<file path="src/rtl/lfsr_random_gen.sv">
// Parametrised Galois/Fibonacci LFSR stepping once per prescaler tick, with seed load and lock-up recovery.
// Latency: rnd_out and all pulses are registered, so they update on the clock edge that takes the tick or load.
// No backpressure: en gates advancement, and load always acts whatever the state of en.
module lfsr_random_gen #(
    parameter int                 WIDTH        = 5,
    parameter logic [WIDTH-1:0]   TAPS         = 5'b00100,
    parameter bit                 GALOIS       = 1'b1,
    parameter int                 DIV          = 131072,
    parameter logic [WIDTH-1:0]   SEED_DEFAULT = 5'b11111
) (
    input  logic             clk,
    input  logic             rst_n,
    input  logic             en,
    input  logic             load,
    input  logic [WIDTH-1:0] seed_in,
    output logic [WIDTH-1:0] rnd_out,
    output logic             rnd_valid,
    output logic [WIDTH-1:0] step_cnt,
    output logic             period_done,
    output logic             lockup
);

    // A one-bit counter is kept even when DIV=1 so the compare below is always well formed.
    localparam int             PW        = (DIV > 1) ? $clog2(DIV) : 1;
    localparam logic [PW-1:0]  PRESC_MAX = PW'(DIV - 1);

    logic [PW-1:0]    r_presc;
    logic [WIDTH-1:0] r_state;
    logic [WIDTH-1:0] r_seed;
    logic [WIDTH-1:0] r_step_cnt;
    logic             r_valid;
    logic             r_period;
    logic             r_lockup;

    logic             w_tick;
    logic             w_zero_state;
    logic [WIDTH-1:0] w_step;
    logic [WIDTH-1:0] w_next;
    logic [WIDTH-1:0] w_seed_eff;

    assign w_tick       = en && (r_presc == PRESC_MAX);
    assign w_zero_state = (r_state == '0);
    // An all-zero state would stick forever, so it is replaced by the default seed instead of stepping.
    assign w_next       = w_zero_state ? SEED_DEFAULT : w_step;
    // A zero seed is rejected up front for the same reason.
    assign w_seed_eff   = (seed_in == '0) ? SEED_DEFAULT : seed_in;

    // One LFSR step from the current state in the selected form.
    always_comb begin
        w_step = '0;
        if (GALOIS) begin
            w_step[0] = r_state[WIDTH-1];
            for (int i = 1; i < WIDTH; i++) begin
                w_step[i] = r_state[i-1] ^ (TAPS[i] & r_state[WIDTH-1]);
            end
        end else begin
            w_step = {r_state[WIDTH-2:0], ^(r_state & TAPS)};
        end
    end

    // Clock-enable prescaler: counts only while enabled and restarts on every load.
    always_ff @(posedge clk or negedge rst_n) begin
        if (!rst_n) begin
            r_presc <= '0;
        end else if (load) begin
            r_presc <= '0;
        end else if (en) begin
            r_presc <= w_tick ? '0 : r_presc + 1'b1;
        end
    end

    // LFSR state, active seed and step counter; load takes priority over a coincident tick.
    always_ff @(posedge clk or negedge rst_n) begin
        if (!rst_n) begin
            r_state    <= SEED_DEFAULT;
            r_seed     <= SEED_DEFAULT;
            r_step_cnt <= '0;
        end else if (load) begin
            r_state    <= w_seed_eff;
            r_seed     <= w_seed_eff;
            r_step_cnt <= '0;
        end else if (w_tick) begin
            r_state    <= w_next;
            r_step_cnt <= r_step_cnt + 1'b1;
        end
    end

    // Single-cycle status pulses, recomputed every cycle so en can never stretch them.
    always_ff @(posedge clk or negedge rst_n) begin
        if (!rst_n) begin
            r_valid  <= 1'b0;
            r_period <= 1'b0;
            r_lockup <= 1'b0;
        end else begin
            r_valid  <= !load && w_tick;
            r_period <= !load && w_tick && (w_next == r_seed);
            r_lockup <= load ? (seed_in == '0) : (w_tick && w_zero_state);
        end
    end

    assign rnd_out     = r_state;
    assign rnd_valid   = r_valid;
    assign step_cnt    = r_step_cnt;
    assign period_done = r_period;
    assign lockup      = r_lockup;

endmodule

</file>
<file path="config.mk">
export PLATFORM = ihp-sg13g2
export DESIGN_NAME = lfsr_random_gen
export DESIGN_NICKNAME = d
export VERILOG_FILES = /design/src/rtl/lfsr_random_gen.sv
export SDC_FILE = /design/constraint.sdc
export NUM_CORES = 1
export LEC_CHECK = 0
export ABC_CLOCK_PERIOD_IN_PS = 1950
export BUFFER_PORTS_ARGS = -buffer_cell sg13g2_buf_2
export CORE_UTILIZATION = 57
export CTS_CLUSTER_SIZE = 8
export DETAILED_ROUTE_END_ITERATION = 16
export GPL_ROUTABILITY_DRIVEN = 0
export MAX_ROUTING_LAYER = Metal4
export PLACE_DENSITY = 0.81
export SETUP_SLACK_MARGIN = 0.15
export SLEW_MARGIN = 15
export SYNTH_ARGS = -nofsm -noshare
export SYNTH_HDL_FRONTEND = slang
export SYNTH_SLANG_ARGS = --single-unit
</file>
<file path="constraint.sdc">
create_clock -name clk -period 1.95 [get_ports clk]
set_clock_uncertainty 0.1 [all_clocks]
set_input_delay 0 -clock clk [delete_from_list [all_inputs] [get_ports clk]]
set_output_delay 0 -clock clk [all_outputs]
set_load 0.02 [all_outputs]
</file>
; After elaboration in Yosys (flattened, before gate mapping)
; Index checks and enable logic that the tools add are counted.
[totals]
wordCells = 31
output_inout_bits = 13
input_bits = 9
regBits = 35
[classes]
muxes = 10
eq_ne = 2
n_bitwise = 1
n_addsub = 2
reduce_logical = 9
[ops]
columns = operator, count
row1 = $mux W17, 3
row2 = $mux W5, 6
row3 = $add A17 B1 Y17 const B, 1
row4 = $eq A17 B17 Y1 const B, 1
row5 = $logic_not A5 Y1, 2
row6 = $add A5 B1 Y5 const B, 1
row7 = $eq A5 B5 Y1, 1
row8 = $logic_and A1 B1 Y1, 4
row9 = $reduce_bool A2 Y1, 2
row10 = $logic_not A1 Y1, 1
row11 = $mux W1, 1
row12 = $xor A1 B1 Y1, 1

; Longest topological paths before layout
; Gate-level depths: netlist of run 1.
[logic_depth]
ltp_word = 5
ltp_mapped = 6
depth_no_buf = 5

; Worst setup path before layout of run 1
; Ideal clock, no wire load.
[synth_timing]
path_kind = reg-to-reg
startpoint = reg r_presc[1]
endpoint = reg r_step_cnt[3], in the netlist step_cnt[3]
slack_ps = 505
synth_period_minus_slack_ps = 1445
required_time_ps = 1724
arrival_ps = 1219
setup_time_ps = 126
stages_incl_launch_ff = 7
n_path_buf = 1
cell_sequence = dfrbpq_1 nand4_1 nor3_2 nand3_1 buf_4 or3_1 a21oi_1
[synth_via]
elab_chain_cells = 3
[synth_lines]
columns = element, line_no
row1 = start: declaration, 27  ; logic [PW-1:0] r_presc;
row2 = start signal: assignment, 68  ; r_presc <= w_tick ? '0 : r_presc + 1'b1;
row3 = $eq A17 B17 Y1, 41  ; assign w_tick = en && (r_presc == PRESC_MAX);
row4 = $logic_and A1 B1 Y1, 41
row5 = $reduce_bool A2 Y1 (no source line), n/a
row6 = end signal: assignment, 84  ; r_step_cnt <= r_step_cnt + 1'b1;
row7 = end: declaration, 30  ; logic [WIDTH-1:0] r_step_cnt;
; Every way passes these cells.
; A chain may end at the register's enable or synchronous reset.

; Worst setup path after layout of run 1
[layout_timing]
startpoint = reg r_presc[0]
endpoint = reg r_state[2], in the netlist rnd_out[2]
[layout_via]
elab_chain_cells = 3
[layout_lines]
columns = element, line_no
row1 = $eq A17 B17 Y1, 41
row2 = $logic_and A1 B1 Y1, 41
row3 = $reduce_bool A2 Y1 (no source line), n/a
row4 = end signal: assignment, 79  ; r_state <= w_seed_eff;
row5 = end signal: assignment, 83  ; r_state <= w_next;
row6 = end: declaration, 28  ; logic [WIDTH-1:0] r_state;
; Every way passes these cells.

==> flow_summary_export.csv, run 1 <==
group,metric,value,unit
status,status,"completed",
logic_synthesis,synth_top_area_cell,"dfrbpq_1",
clock_tree,cts.clk_slew.worst_paths,0.04,ns
die,dieWidth,109.0,microns
logic_synthesis,yosysSeqAreaShare,55.01,%
cells_and_area,syn2layout_area_growth,16.88,%
logic_synthesis,yosys-top-cells-area,"dfrbpq_1, nor2_1, xor2_1, o21ai_1, xnor2_1",
cells_and_area,layout.cells.non_filler,230,
global_route,grt_start_max_net_pins,9,
sta,fmax,610.0,MHz
clock_tree,cts_buffers,9,
logic_synthesis,ys_types,26,
clock_tree,postCtsSetupRepairBufs,0,
sta,fin_crit_sh,84.07,%
cells_and_area,layout_common_cells,"dfrbpq_1, nor2_1, buf_2",
sta,whs,0.2316,ns
worst_setup_path,reg2reg_from,"r_presc[0]",
routing,ant_nets,0,
power,vdd_drop_max,1802,uV
worst_setup_path,r2r-end,"rnd_out[2]",
logic_synthesis,ys_warn_count,1,
power,total_power,1.470,mW
die,initial_core_util,59.10,%
worst_setup_path,cp_max_fo,7,
die,tap_cells,0,
worst_setup_path,reg2reg_depth,6,
placed_design,hpwl,3.811,mm
clock_tree,ctsLongestPathBuffers,2,
worst_setup_path,cp_cell_sequence,"nand4_1 > nor3_2 > nand3_1 > buf_2 > and2_1 > mux2_1",
global_route,antenna_found_initial,0,
global_route,grt_pass1_vias,1512,
flow_run,cap_violations,0,
cells_and_area,final_common_cell,"dfrbpq_1",
placed_design,pre_cts_slack,0.3573,ns
sta,finalHoldViolCount,0,
logic_synthesis,syn_avg_cell_area,17.22,sq um
sta,grt_setup_unrepaired,"false",
clock_tree,clock-sinks,35,
cells_and_area,regArea,1715,sq um
global_route,track_usage,9.947,%
worst_setup_path,cp-end-kind,"flop",
worst_setup_path,crit_start,"r_presc[0]",
logic_synthesis,synth_nets,190,
clock_tree,cts_tree,"done",
cells_and_area,drive_above_1_share,14.78,%
worst_setup_path,crit_required,1.96,ns
placed_design,placed_cells_incl_taps,207,
hold_path,min_path_type,"flop to flop",
cells_and_area,antenna_cells,0,
cells_and_area,final_util,69.07,%
worst_setup_path,slowest_delay,0.27,ns
worst_setup_path,critPathCapture,"rnd_out[2]",
sta,slew_viol_final,0,
routing,dr.pass1.iters,4,
logic_synthesis,syn_inst,181,
cells_and_area,finish.net_count,236,
worst_setup_path,startpoint_type,"flop",
logic_synthesis,synth_top_cell_area_share,55.01,%
cells_and_area,multi_input_area,1283,sq um
routing,vias,1429,
clock_tree,insertion_delay,0.22,ns
logic_synthesis,ys_ff_latch,35,
global_route,grt_overflow,0,
worst_setup_path,r2r_setup_slack,0.31,ns
cells_and_area,fillers,227,
sta,fin_crit,1.639,ns
worst_setup_path,critPathKind,"flop to flop",
sta,drv_fanout,0,
routing,wl,5.607,mm
clock_tree,htree_levels,3,
sta,layout_setup_ws,0.3106,ns
hold_path,min_path_cells,2,
placed_design,postPlaceCellArea,3339,sq um
global_route,grt_pass1_wl,9.482,mm
routing,drc_errors,0,
die,core,5274,sq um
die,io_pins,22,
sta,timing.slew.headroom,86.91,%
routing,avgViaCountPerCell,6.213,
worst_setup_path,cp_slowest_cell,"nand4_1",
cells_and_area,design_area,3643,sq um
placed_design,port_buffers,21,
clock_tree,cts_root_buf,"buf_4",
die,rows,19,
power,cellPowerDensity,403.5,nW/um^2
worst_setup_path,cp.arrival,1.65,ns
logic_synthesis,synth_area,3117,sq um
sta,worstMarginPinSlew,0.3283,ns
routing,wl_per_cell,24.38,microns
die,die_y,109.0,microns
die,dieArea,11870,sq um
sta,setup_viol,0,
routing,drt_iter0_markers,38,
sta,fin_setup_tns,0,ns
power,p_leak,126.6,nW
-- cell type report --
cell class | count | share of cell area [%]
clock inverter | 5 | 0.7470
inverter | 14 | 2.092
timing repair buffer | 40 | 11.30
multi-input combinational | 127 | 35.21
sequential | 35 | 47.06
clock buffer | 9 | 3.586
-- routing by layer --
| layer | up-vias | wire length [microns] | GRT usage, % |
|---|---|---|---|
| Metal5 | - | 0 | - |
| Metal4 | 0 | 347 | 0.1213 |
| Metal3 | 56 | 2264 | 10.01 |
| Metal2 | 640 | 2995 | 19.68 |
| Metal1 | 733 | - | - |
-- flip-flops by register name, summed over array words and instances, names as in the netlist --
name and cells:
step_cnt 5, lockup 1, rnd_out 5, r_seed 5, r_presc 17, rnd_valid 1, period_done 1
-- worst min-delay path by stage --
stage / from / endpoint / slack [ns]
floorplan: rst_n / lockup / -0.003
global placement: load / r_seed[3] / 0.10
detailed placement: load / r_seed[0] / 0.11
CTS: r_seed[2] / r_seed[2] / 0.23
global route: r_seed[2] / r_seed[2] / 0.25
finish: r_seed[2] / r_seed[2] / 0.23
-- worst max-delay path, delay by kind of cell (launching register included) --
kind,cells,cell delay [ns]
muxes,1,0.14
buffers and inverters,1,0.19
and+or+nand+nor,4,0.87
DFF,1,0.22
-- cells in the mapped netlist --
| master | count |
|---|---|
| nor2b_1 | 1 |
| a21oi_1 | 3 |
| nor3_2 | 1 |
| mux2_1 | 1 |
| inv_1 | 14 |
| mux2_2 | 1 |
| o21ai_1 | 19 |
| or2_1 | 4 |
| or4_1 | 1 |
| nand2_1 | 8 |
| dfrbpq_1 | 35 |
| nor2_1 | 33 |
| nand3b_1 | 1 |
| and3_1 | 1 |
| a22oi_1 | 5 |
| xnor2_1 | 9 |
| buf_4 | 1 |
| nor2_2 | 1 |
| buf_1 | 4 |
| or3_1 | 2 |
| and2_1 | 3 |
| nor3_1 | 3 |
| nand3_1 | 8 |
| nand4_1 | 6 |
| xor2_1 | 14 |
| and4_1 | 2 |
-- report_power, final --
group | switching [mW] | internal [mW]
clock network | 0.170 | 0.177
logic | 0.0662 | 0.0482
registers | 0.0142 | 0.995
-- cells by family (layout without fill, tap and decap cells) --
logic type             after synthesis  in the layout  share of synthesized area [%]
multiplexers                         2              2                          1.222
flip-flops                          35             35                          55.01
AO/OA/AOI/OAI                       27             27                          8.143
AND/OR/NAND/NOR                     75             75                          21.07
XOR/XNOR                            23             23                          10.71
buffers and inverters               19             68                          3.842
-- what timing repair did --
item	CTS	global route
resized for setup	0	0
endpoints found under the hold margin	18	0
endpoints found under the setup margin	0	0
hold buffers	9	0
Power figures use the tool's default switching activity.
==> inputs of run 2 (changes only) <==
Settings changed: ABC_CLOCK_PERIOD_IN_PS 1950 to 1550.
Clock period 1.95 ns to 1.55 ns, I/O delays scaled along.
==> flow_summary_export.csv, run 2 (synthesis results as in run 1) <==
group,metric,value,unit
clock_tree,ctsLongestPathBuffers,2,
routing,drc_errors,0,
clock_tree,cts.clk_slew.worst_paths,0.04,ns
cells_and_area,fillers,242,
sta,finalHoldViolCount,0,
die,rows,19,
cells_and_area,finish.net_count,243,
worst_setup_path,cp.arrival,1.34,ns
routing,drt_iter0_markers,145,
sta,timing.slew.headroom,86.71,%
placed_design,postPlaceCellArea,3368,sq um
global_route,grt_pass1_vias,1477,
flow_run,cap_violations,0,
sta,fin_crit,1.344,ns
placed_design,port_buffers,21,
worst_setup_path,crit_family,"simple AND/OR/NAND/NOR gates",
clock_tree,cts_buffers,9,
worst_setup_path,worst-path-buf-inv,2,
status,status,"completed",
cells_and_area,syn2layout_area_growth,18.98,%
worst_setup_path,path_common_cell,"buf_1",
global_route,grt_start_max_net_pins,9,
die,initial_core_util,59.10,%
routing,dr.pass1.iters,4,
worst_setup_path,cp_cell_sequence,"and3_1 > and4_2 > nand3_1 > buf_1 > buf_1 > or3_1 > a21oi_1",
clock_tree,clock-sinks,35,
sta,fin_crit_sh,86.73,%
worst_setup_path,critPathKind,"flop to flop",
sta,worstMarginPinSlew,0.3333,ns
global_route,antenna_found_initial,0,
cells_and_area,final_util,70.31,%
power,p_leak,119.1,nW
cells_and_area,largest_register_ff_count,17,
die,core,5274,sq um
cells_and_area,top_register,"r_presc",
power,total_power,1.851,mW
routing,wl_per_cell,23.12,microns
power,cellPowerDensity,499.1,nW/um^2
worst_setup_path,slowest_delay,0.23,ns
die,dieWidth,109.0,microns
routing,avgViaCountPerCell,5.932,
placed_design,placed_cells_incl_taps,211,
placed_design,hpwl,4.029,mm
cells_and_area,design_area,3709,sq um
routing,vias,1406,
global_route,grt_pass1_wl,9.259,mm
sta,drv_fanout,0,
clock_tree,cts_root_buf,"buf_4",
worst_setup_path,cp-end-kind,"flop",
cells_and_area,layout_common_cells,"nor2_1, dfrbpq_1, buf_2",
worst_setup_path,crit_required,1.55,ns
die,die_y,109.0,microns
sta,fmax,743.9,MHz
die,io_pins,22,
clock_tree,htree_levels,3,
cells_and_area,drive_above_1_share,16.46,%
sta,setup_viol,0,
hold_path,min_path_type,"input pin to flop",
routing,wl,5.479,mm
routing,ant_nets,0,
worst_setup_path,cp_max_fo,4,
power,vdd_drop_max,2176,uV
sta,slew_viol_final,0,
clock_tree,insertion_delay,0.22,ns
cells_and_area,antenna_cells,0,
die,tap_cells,0,
global_route,grt_overflow,0,
sta,fin_setup_tns,0,ns
global_route,track_usage,9.755,%
sta,grt_setup_unrepaired,"true",
clock_tree,cts_tree,"done",
cells_and_area,final_common_cell,"nor2_1",
die,dieArea,11870,sq um
worst_setup_path,cp_slowest_cell,"and4_2",
cells_and_area,layout.cells.non_filler,237,
worst_setup_path,startpoint_type,"flop",
==> run 2: where the power goes <==
group	internal (mW)	switching [mW]
clock network	0.222	0.219
registers	1.25	0.0166
logic	0.0612	0.0783
total	1.54	0.314
==> run 2: final cells by class <==
| type | instances | area, sq um | share of cell area, % |
|---|---|---|---|
| multi-input cells | 127 | 1285 | 34.64 |
| clock buffers | 9 | 130.6 | 3.523 |
| repair buffers | 47 | 468.1 | 12.62 |
| inverters | 14 | 76.20 | 2.055 |
| flip-flops and latches | 35 | 1722 | 46.43 |
| clock inverters | 5 | 27.22 | 0.7339 |
==> run 2: stage by stage <==
| step | setup slack [ns] | hold slack (ns) |
|---|---|---|
| 4_1_cts | 0.2033 | 0.2110 |
| 5_1_grt | 0.1259 | 0.2120 |
| 3_5_place_dp | 0.1020 | 0.07993 |
| 2_1_floorplan | 0.1351 | -0.002992 |
| 6_report | 0.2057 | 0.2166 |
| 3_3_place_gp | 0.1716 | 0.07444 |
==> run 2: worst register-to-register path, stage by stage, from the launching register on <==
cell and delay, ns:
dfrbpq_1 0.20, and3_1 0.15, and4_2 0.23, nand3_1 0.13, buf_1 0.11, buf_1 0.09, or3_1 0.14, a21oi_1 0.08
==> run 2: per-layer routing <==
metal / part of all wire (%) / track usage, % / routed length (microns) / vias to the layer above
Metal5: 0 / - / 0 / -
Metal4: 2.0 / 0 / 110 / 0
Metal3: 40 / 9.269 / 2203 / 35
Metal2: 58 / 20.17 / 3165 / 630
Metal1: - / - / - / 741
==> run 2: worst paths after layout <==
path | cells past startpoint | end | slack [ns] | from
worst max-delay path | 7 | step_cnt[3] | 0.21 | r_presc[14]
worst min-delay path | 3 | rnd_valid | 0.22 | load
worst max register to register | 7 | step_cnt[3] | 0.21 | r_presc[14]
worst min register to register | 2 | r_seed[2] | 0.24 | r_seed[2]
max in group asynchronous | 4 | step_cnt[1] | 0.66 | rst_n
min in group asynchronous | 2 | r_seed[4] | 0.26 | rst_n
==> run 2: repair_timing <==
action,CTS,global route
setup endpoints to repair,8,8
resized for setup,0,4
pin swaps,1,4
hold buffers,9,0
hold endpoints to repair,16,0
setup buffers,2,1
==> inputs of run 3 (changes only) <==
Settings changed: CELL_PAD_IN_SITES_DETAIL_PLACEMENT set to 0, CELL_PAD_IN_SITES_GLOBAL_PLACEMENT set to 1, CORE_UTILIZATION 57 to 46, PLACE_DENSITY 0.81 to not set, PLACE_DENSITY_LB_ADDON set to 0.1.
==> flow_summary_export.csv, run 3 (synthesis results as in run 1) <==
group,metric,value,unit
status,status,"completed",
global_route,use_metal2,13.31,%
clock_tree,cts.clk_slew.worst_paths,0.04,ns
worst_setup_path,crit_required,1.55,ns
hold_path,min_path_type,"input pin to flop",
sta,fin_crit_sh,85.47,%
die,tap_cells,0,
worst_setup_path,r2r_setup_slack,0.23,ns
cells_and_area,multi_input_area,1283,sq um
clock_tree,cts_root_buf,"buf_4",
clock_tree,cts_buffers,9,
sta,finalHoldViolCount,0,
flow_run,cap_violations,0,
die,io_pins,22,
sta,grt_setup_unrepaired,"false",
sta,drv_fanout,0,
worst_setup_path,cp.arrival,1.33,ns
clock_tree,insertion_delay,0.22,ns
die,initial_core_util,48.12,%
worst_setup_path,reg2reg_depth,6,
worst_setup_path,cp_slowest_cell,"dfrbpq_1",
worst_setup_path,critPathKind,"flop to flop",
cells_and_area,regArea,1718,sq um
routing,wl_per_cell,21.60,microns
die,die_y,117.3,microns
global_route,grt_pass1_vias,1439,
global_route,grt-busiest-layer,"Metal2",
sta,fin_setup_tns,0,ns
worst_setup_path,worst-path-buf-inv,1,
clock_tree,htree_levels,3,
clock_tree,clock-sinks,35,
sta,fmax,754.9,MHz
global_route,metal3_usage,9.058,%
worst_setup_path,r2r-end,"rnd_out[2]",
cells_and_area,layout_common_cells,"nor2_1, dfrbpq_1, buf_2",
cells_and_area,fillers,362,
clock_tree,ctsLongestPathBuffers,2,
routing,ant_nets,0,
routing,dr.pass1.iters,4,
power,vdd_drop_max,3922,uV
sta,fin_crit,1.325,ns
worst_setup_path,cp_max_fo,7,
sta,worstMarginPinSlew,0.2356,ns
global_route,grt_overflow,0,
cells_and_area,largest_register_ff_count,17,
worst_setup_path,slowest_delay,0.22,ns
cells_and_area,finish.net_count,242,
clock_tree,cts_tree,"done",
routing,avgViaCountPerCell,5.657,
cells_and_area,final_util,57.03,%
cells_and_area,top_register,"r_presc",
routing,wl,5.098,mm
routing,drt_iter0_markers,70,
routing,vias,1335,
placed_design,port_buffers,21,
die,dieWidth,117.3,microns
power,p_leak,190.0,nW
sta,timing.slew.headroom,90.60,%
power,cellPowerDensity,497.6,nW/um^2
sta,layout_setup_ws,0.2252,ns
die,dieArea,13760,sq um
worst_setup_path,cp-end-kind,"flop",
global_route,track_usage,7.620,%
sta,setup_viol,0,
placed_design,hpwl,3.898,mm
worst_setup_path,startpoint_type,"flop",
worst_setup_path,cp_num_cells,6,
placed_design,pre_cts_slack,0.2046,ns
global_route,antenna_found_initial,0,
worst_setup_path,cp_cell_sequence,"and3_1 > and4_1 > nand3_1 > buf_2 > and2_1 > mux2_1",
cells_and_area,antenna_cells,0,
cells_and_area,syn2layout_area_growth,18.51,%
global_route,grt_pass1_wl,8.294,mm
worst_setup_path,critPathCapture,"rnd_out[2]",
worst_setup_path,reg2reg_from,"r_presc[12]",
routing,drc_errors,0,
global_route,grt_start_max_net_pins,9,
global_route,grt_use_metal4,0,%
cells_and_area,drive_above_1_share,16.10,%
die,core,6477,sq um
sta,slew_viol_final,0,
power,total_power,1.838,mW
worst_setup_path,crit_start,"r_presc[12]",
worst_setup_path,crit_family,"simple AND/OR/NAND/NOR gates",
die,rows,21,
[run 3: changes by cell type in the layout (fill, tap and decap cells not counted), moves of 2 or more]
cell,before,now
buf_1,16,13
buf_2,21,24
dfrbpq_1,31,33
dfrbpq_2,4,2
[run 3: metrics by stage]
stage / instances / hold WS [ns] / instance area (sq um)
final: 236 / 0.09161 / 3694
after global routing: 236 / 0.1012 / 3694
after CTS: 234 / 0.08143 / 3672
after detailed placement: 211 / 0.09927 / 3368
after global placement: 211 / 0.1097 / 3368
after floorplan: 181 / -0.002992 / 3119
[run 3: tightest hold or removal path, cell delays in order]
cell      delay, ns
buf_2          0.05
or4_1          0.09
nand3b_1       0.14
o21ai_1        0.06
[run 3: what timing repair did]
| action | CTS | global route |
|---|---|---|
| hold endpoints to repair | 16 | 0 |
| setup buffers | 0 | 2 |
| hold buffers | 9 | 0 |
| setup endpoints to repair | 0 | 8 |
| resized for setup | 0 | 4 |
[run 3: final cells by class]
cell class | instances | share of cell area, %
multi-input combinational | 127 | 34.72
clock inverter | 5 | 0.7367
timing repair buffer | 46 | 12.43
clock buffer | 9 | 3.536
inverter | 14 | 2.063
sequential | 35 | 46.51
[run 3: per-layer routing]
metal | vias to the layer above | wire (microns)
Metal1 | 744 | -
Metal2 | 581 | 2734
Metal3 | 10 | 2345
Metal4 | 0 | 18
Metal5 | - | 0
[run 3: worst min-delay path by stage]
stage	from	slack (ns)	to	cells after the start
after global placement	load	0.11	r_seed[0]	2
after global routing	seed_in[1]	0.10	r_seed[4]	4
final	seed_in[0]	0.09	r_seed[4]	4
after CTS	seed_in[1]	0.08	r_seed[4]	4
after detailed placement	load	0.1	r_seed[0]	2
after floorplan	rst_n	-0.003	lockup	0
[run 3: power breakdown]
part | switching [mW] | total (mW) | internal [mW]
logic | 0.0774 | 0.138 | 0.0607
registers | 0.0176 | 1.27 | 1.25
clock network | 0.207 | 0.429 | 0.222
